==> src/rtl/join_any_apb_slave.sv <==
// APB3 slave with a word-addressed register file; out-of-range accesses return PSLVERR.
// Latency: 2 + WAIT_STATES cycles per transfer (SETUP + ACCESS); read data is registered at the end of SETUP.
// Backpressure: PREADY is held low for WAIT_STATES ACCESS cycles; back-to-back transfers run at full rate.
module join_any_apb_slave #(
    parameter int ADDR_WIDTH  = 8,
    parameter int DATA_WIDTH  = 32,
    parameter int DEPTH       = 64,
    parameter int WAIT_STATES = 0
) (
    input  logic                  PCLK,
    input  logic                  PRESETn,
    input  logic                  PSEL,
    input  logic                  PENABLE,
    input  logic                  PWRITE,
    input  logic [ADDR_WIDTH-1:0] PADDR,
    input  logic [DATA_WIDTH-1:0] PWDATA,
    output logic [DATA_WIDTH-1:0] PRDATA,
    output logic                  PREADY,
    output logic                  PSLVERR
);

    localparam logic [1:0] IDLE   = 2'd0;
    localparam logic [1:0] SETUP  = 2'd1;
    localparam logic [1:0] ACCESS = 2'd2;

    localparam int                  IDX_W   = (DEPTH > 1) ? $clog2(DEPTH) : 1;
    localparam logic [ADDR_WIDTH:0] DEPTH_L = (ADDR_WIDTH + 1)'(DEPTH);
    localparam logic [3:0]          WS_L    = 4'(WAIT_STATES);

    logic [1:0]            state_q, state_d;
    logic [1:0]            phase;
    logic [3:0]            cnt_q, cnt_d;
    logic [DATA_WIDTH-1:0] prdata_q, prdata_d;
    logic [DATA_WIDTH-1:0] mem_q [DEPTH];
    logic [IDX_W-1:0]      idx;
    logic                  err;
    logic                  ready;
    logic                  wr_en;
    logic                  rd_load;

    assign idx   = PADDR[IDX_W-1:0];
    assign err   = ({1'b0, PADDR} >= DEPTH_L);
    assign ready = (state_q == ACCESS) && (cnt_q == WS_L);
    assign wr_en = PSEL && PENABLE && ready && PWRITE && !err;

    // Current bus phase. The master opens SETUP in the same cycle it raises PSEL,
    // so SETUP is decoded from the bus; only ACCESS needs to be remembered.
    always_comb begin
        phase = IDLE;
        if (state_q == ACCESS) begin
            phase = ACCESS;
        end else if (PSEL && !PENABLE) begin
            phase = SETUP;
        end
    end

    // Next state and wait counter: SETUP always moves to ACCESS, ACCESS stalls until
    // the counter reaches WAIT_STATES; a back-to-back SETUP is picked up by the decode above.
    always_comb begin
        state_d = IDLE;
        cnt_d   = cnt_q;
        case (phase)
            SETUP: begin
                state_d = ACCESS;
                cnt_d   = 4'd0;
            end
            ACCESS: begin
                if (ready) begin
                    state_d = IDLE;
                    cnt_d   = 4'd0;
                end else begin
                    state_d = ACCESS;
                    cnt_d   = cnt_q + 4'd1;
                end
            end
            default: begin
                state_d = IDLE;
                cnt_d   = 4'd0;
            end
        endcase
    end

    // Read data is captured at the SETUP->ACCESS edge so it is valid in the first ACCESS cycle.
    assign rd_load = (phase == SETUP) && !PWRITE;

    // Read data mux: out-of-range reads return zero, otherwise the stored word; writes leave it alone.
    always_comb begin
        prdata_d = prdata_q;
        if (rd_load) begin
            prdata_d = err ? '0 : mem_q[idx];
        end
    end

    // FSM, wait counter and read-data register.
    always_ff @(posedge PCLK or negedge PRESETn) begin
        if (!PRESETn) begin
            state_q  <= IDLE;
            cnt_q    <= 4'd0;
            prdata_q <= '0;
        end else begin
            state_q  <= state_d;
            cnt_q    <= cnt_d;
            prdata_q <= prdata_d;
        end
    end

    // Register file: committed on the completing ACCESS edge of an in-range write.
    always_ff @(posedge PCLK or negedge PRESETn) begin
        if (!PRESETn) begin
            for (int i = 0; i < DEPTH; i++) begin
                mem_q[i] <= '0;
            end
        end else if (wr_en) begin
            mem_q[idx] <= PWDATA;
        end
    end

    assign PRDATA  = prdata_q;
    assign PREADY  = ready;
    assign PSLVERR = ready && err;

endmodule

==> config.mk <==
export PLATFORM = asap7
export DESIGN_NAME = join_any_apb_slave
export DESIGN_NICKNAME = d
export VERILOG_FILES = /design/src/rtl/join_any_apb_slave.sv
export SDC_FILE = /design/constraint.sdc
export NUM_CORES = 2
export LEC_CHECK = 0
export BUFFER_PORTS_ARGS = -buffer_cell BUFx2_ASAP7_75t_R
export CAP_MARGIN = 30
export CORE_ASPECT_RATIO = 1.2
export CORE_UTILIZATION = 60
export CORNER = BC
export DETAILED_ROUTE_END_ITERATION = 8
export PLACE_DENSITY_LB_ADDON = 0.05
export SYNTH_ARGS = -nofsm -noshare
export SYNTH_HDL_FRONTEND = slang
export SYNTH_SLANG_ARGS = --single-unit
==> constraint.sdc <==
# times in ps, capacitances in fF
create_clock -name PCLK -period 300 [get_ports PCLK]
set_input_delay 60 -clock PCLK [delete_from_list [all_inputs] [get_ports PCLK]]
set_output_delay 60 -clock PCLK [all_outputs]
set_load 2 [all_outputs]
======== Yosys cells after proc, flatten, opt, wreduce, memory -nomap -nowiden ========
Cells that the tools add are included.
cells by class
  add/subtract/negate cells ............... 1
  $lt $le $gt $ge ......................... 3
  equal/unequal tests ..................... 3
  mux-type cells .......................... 13
  bitwise operators ....................... 1
  reduce and logical (&&, ||, !) cells .... 13
operator list
  operator                                                                count
  2048-bit bitwise mux                                                    1
  32-bit binary-select mux with 6-bit select                              1
  32-bit demux with 6-bit select                                          1
  32-bit two-way mux                                                      4
  1-bit logical AND                                                       9
  8-bit by 7-bit >= comparator with 1-bit output (second input constant)  1
  4-bit two-way mux                                                       2
  7-bit >= comparator (second input constant)                             1
  7-bit by 1-bit < comparator with 1-bit output (second input constant)   1
  6-bit NOT with 7-bit output                                             1
  4-bit by 1-bit adder with 4-bit output (second input constant)          1
  2-bit == test (second input constant)                                   2
  4-bit logical NOT                                                       1
  2-bit two-way mux                                                       2
  2-bit one-hot mux with 2 select lines                                   1
  1-bit logical NOT                                                       3
  2-bit by 1-bit == test with 1-bit output (second input constant)        1
  1-bit two-way mux                                                       1
storage, ports and cells
  flip-flop bits (word level) ............. 2,086
  output and inout bits ................... 34
  logic and storage cells ................. 101

======== Logic depth before layout (Yosys ltp) ========
  depth after elaboration ................. 6
  gate-level depth with buffers ........... 11

======== Least setup slack after synthesis ========
OpenSTA, ideal clock, no wires.
  path type ............................... input-to-reg
  from .................................... in PADDR[2]
  to ...................................... reg prdata_q[21], in the netlist PRDATA[21]
  library setup time ...................... 15.7 ps
  data arrival time ....................... 257.6 ps
  required time ........................... 284.3 ps
  setup slack ............................. 26.7 ps
  stages on the path ...................... 10
  cell sequence ........................... BUFx3 > OR3x1 > BUFx2 > BUFx2 > OA22x2 > OA211x2 > OA211x2 > OA22x2 > AND4x1 > OAI22x1
on the way
  longest elaborated chain between the ends .. 5
RTL lines
  element                                                 RTL line  RTL
  from (decl)                                             15        input logic [ADDR_WIDTH-1:0] PADDR,
  6-bit NOT with 7-bit output (not written as such)       90        prdata_d = err ? '0 : mem_q[idx];
  32-bit binary-select mux with 6-bit select              90
  32-bit two-way mux (not written as such) (2 in series)  90
  32-bit two-way mux *                                    90
  to (signal assigned)                                    103       prdata_q <= prdata_d;
  to (decl)                                               33        logic [DATA_WIDTH-1:0] prdata_q, prdata_d;
Every way passes the cells marked *; elsewhere a longest branch is shown, timed or not. The select of a mux whose other input is x is not followed.
A chain may end at the register's enable or synchronous reset.

======== Worst setup path after layout ========
  from .................................... reg cnt_q[2]
  to ...................................... reg mem_q[957] (netlist bit)
on the way
  longest elaborated chain between the ends .. 5
RTL lines
  element                          RTL line  RTL
  from (decl)                      32        logic [3:0] cnt_q, cnt_d;
  from (signal assigned)           102       cnt_q <= cnt_d;
  4-bit logical NOT                43        assign ready = (state_q == ACCESS) && (cnt_q == WS_L);
  1-bit logical AND                43
  1-bit logical AND (3 in series)  44        assign wr_en = PSEL && PENABLE && ready && PWRITE && !err;
  to (signal, indexed assignment)  111       mem_q[i] <= '0;
  to (signal, indexed assignment)  114       mem_q[idx] <= PWDATA;
  to (decl)                        34        logic [DATA_WIDTH-1:0] mem_q [DEPTH];
Every way passes these cells.

==> reports/metrics.yaml <==
outcome:
  run_status: "finished, final reports clean"
cts:
  clk_pin_slew_worst_paths_ps: 14
  cts_buffer_depth: 3
  cts_buffers: 101
  cts_sinks: 2085
  htree_levels: 3
  root_buffer: "BUFx16f"
  cts_tree: "done"
  clock_latency_ps: 91
synthesis:
  syn_area_per_cell_um2: 0.158
  syn_area_um2: 1520
  synth.area.top_cells: "DFFASRHQNx1 52%, AO21x1 13%, NOR2x1 12%"
  yosys.area.top_type: "DFFASRHQNx1"
  syn_inst: 9650
  synth_seq_cells: 2085
  synth.distinct_cells: 35
  ys_seq_area_share_pct: 51.9
  synth_top_area_share_pct: 51.9
  yosys_warnings: 1
die:
  core_um2: 2530
  die_y_um: 57.2
  die_w_um: 48.0
  ioPinCount: 79
  start_util_pct: 60.2
  dieArea_um2: 2750
  rows: 204
sta:
  fmax_mhz: 3360
  fin_crit_ps: 298
  layout_setup_ws_ps: 2.04
  hold_ws_ps: 20.3
  hold_viol: 0
  finalCritPeriodShare_pct: 99.3
  rsz0062_at_grt: "yes"
  maxSlewViolCount: 0
  slew_headroom_pct: 20.8
  worst_pin_slew_ps: 253
  fin_tns_setup_ps: 0
  skew_ps: 11.7
  setup_viol: 0
final_layout:
  areaGrowthSynthToFinish_pct: 10.9
  antenna_cells: 0
  final_cell_mix: "2,260 x AO21x1, 2,085 x DFFASRHQNx1, 2,085 x TIEHIx1"
  final_common_cell: "AO21x1"
  drive_above_1_share_pct: 18.8
  finalNonFillerCells: 12300
  final_util_pct: 66.8
  nets: 11800
placement:
  place_inst: 12100
  dp_hpwl_um: 27900
  io_buffer_count: 78
  gp_congestion: 0.626
  post-place-ws_ps: -15.4
setup_path:
  crit_family: "simple AND/OR/NAND/NOR gates"
  critPathLaunch: "cnt_q[2]"
  path_cells: "AND3x1 -> AND3x1 -> AND5x2 -> BUFx3 -> BUFx6f -> BUFx6f -> AND3x2 -> BUFx6f -> NOR2x1 -> AO21x1"
  crit_buf_inv: 4
  worst_ep_arrival_time_ps: 376
  crit_fanout: 20
  slowest_stage: "DFFASRHQNx1"
  cp_data_required_time_ps: 378
  r2r-start: "cnt_q[2]"
  r2r_slack_ps: 2
  path_class: "reg -> reg"
  start_kind: "flip-flop"
  end_kind: "flip-flop"
  crit_top_cell: "BUFx6f"
  max_stage_delay_ps: 44
routing:
  wire_per_inst_um: 3.25
  routed_wl_um: 40100
  first_pass_iters: 5
  viasPerCell: 8.64
  drtAntennaViolNets: 0
  vias: 106000
  drt_iter0_markers: 3332
  drc: 0
power_and_ir_drop:
  p_leak_nw: 953
  ir_drop_mv: 7.51
  power_density_nw_per_um2: 12700
flow_run:
  max-cap-violations: 0
grt:
  grt_util_all_layers_pct: 17.0
  grt_max_degree: 84
  grt_pass1_wl_um: 58200
  grt_overflow: 0
  grt_pass1_vias: 92600
worst_hold_path:
  min_from: "PWDATA[27]"
  hold_path_class: "in -> reg"
==> synthesized netlist by cell type <==
| cell | count |
|---|---|
| AO21x1 | 2260 |
| DFFASRHQNx1 | 2085 |
| NOR2x1 | 2051 |
| BUFx2 | 724 |
| OR3x1 | 711 |
| OA22x2 | 545 |
| OA211x2 | 290 |
| BUFx3 | 130 |
| AO31x2 | 120 |
| AND4x1 | 119 |
| BUFx6f | 112 |
| AND3x1 | 104 |
| OR4x1 | 76 |
| BUFx12f | 69 |
| INVx1 | 67 |
| OAI22x1 | 64 |
| BUFx4f | 33 |
| NAND2x1 | 31 |
| AND2x2 | 20 |
| AND2x4 | 8 |
| AO32x1 | 6 |
| OA21x2 | 5 |
| AO22x1 | 3 |
| AO221x1 | 2 |
| INVx2 | 2 |
| NAND2x2 | 2 |
| OR2x2 | 2 |
| XOR2x2 | 2 |
| AND5x2 | 1 |
| AO222x2 | 1 |
| AOI21x1 | 1 |
| NAND3x1 | 1 |
| NOR2x2 | 1 |
| OAI21x1 | 1 |
| TIEHIx1 | 1 |
==> where the power goes <==
group / switching [mW] / total [mW] / internal, mW
clock: 3.74 / 9.08 / 5.34
combinational: 1.65 / 2.81 / 1.16
sequential: 0.217 / 9.60 / 9.38
==> sequential cells by signal, indices dropped and copies added, names as in the netlist <==
name	cells
cnt_q	4
mem_q	2048
PRDATA	32
state_q	1
==> worst min-delay path, cell delays in order <==
cell and delay, ps:
BUFx2 10, BUFx2 23, AO21x1 23
==> routing by layer <==
layer	vias to the layer above	global-route usage [%]	wire, µm
M1	35500	-	-
M2	60800	39.9	12300
M3	9490	36.4	20600
M4	506	4.68	6340
M5	12	2.17	742
M6	2	0.0738	17
M7	-	0	1
==> metrics by stage <==
| step | power (mW) | instance area [µm²] |
|---|---|---|
| finish | 21.5 | 1690 |
| global route | 21.9 | 1690 |
| CTS | 21.5 | 1690 |
| detailed placement | 12.6 | 1630 |
| global placement | 12.6 | 1630 |
| floorplan | 11.8 | 1620 |
==> cell type report <==
type	count	area [µm²]
sequential	2085	790
fill	12800	841
tap	511	14.9
clock buffer	149	52.9
inverter	69	3.18
timing repair buffer	951	104
clock inverter	33	3.18
tie	2085	91.2
multi-input combinational	6427	631
==> final timing paths <==
kind | depth (start not counted) | endpoint
worst max-delay path | 10 | mem_q[957]
min in group asynchronous | 4 | mem_q[1146]
worst max register to register | 10 | mem_q[957]
worst min-delay path | 3 | mem_q[1019]
worst min register to register | 1 | PRDATA[16]
max in group asynchronous | 5 | mem_q[1941]
==> what timing repair did <==
item / 4_1_cts / 5_1_grt
hold buffers: 46 / 0
endpoints found under the setup margin: 8 / 26
endpoints found under the hold margin: 330 / 0
gates cloned: 1 / 1
setup buffers: 1 / 5
gates resized for setup: 1 / 11
pin swaps: 1 / 3
==> cells by family after synthesis <==
kind of cell	after synthesis	share of synthesized area, %
and+or+nand+nor	3127	18.2
buffers and inverters	1137	6.92
AOI/OAI and AO/OA	3298	23.0
DFF	2085	51.9
xor gates and xnor gates	2	0.0210
other	1	0.00287
Note: power is estimated with default switching activity, not from simulation.
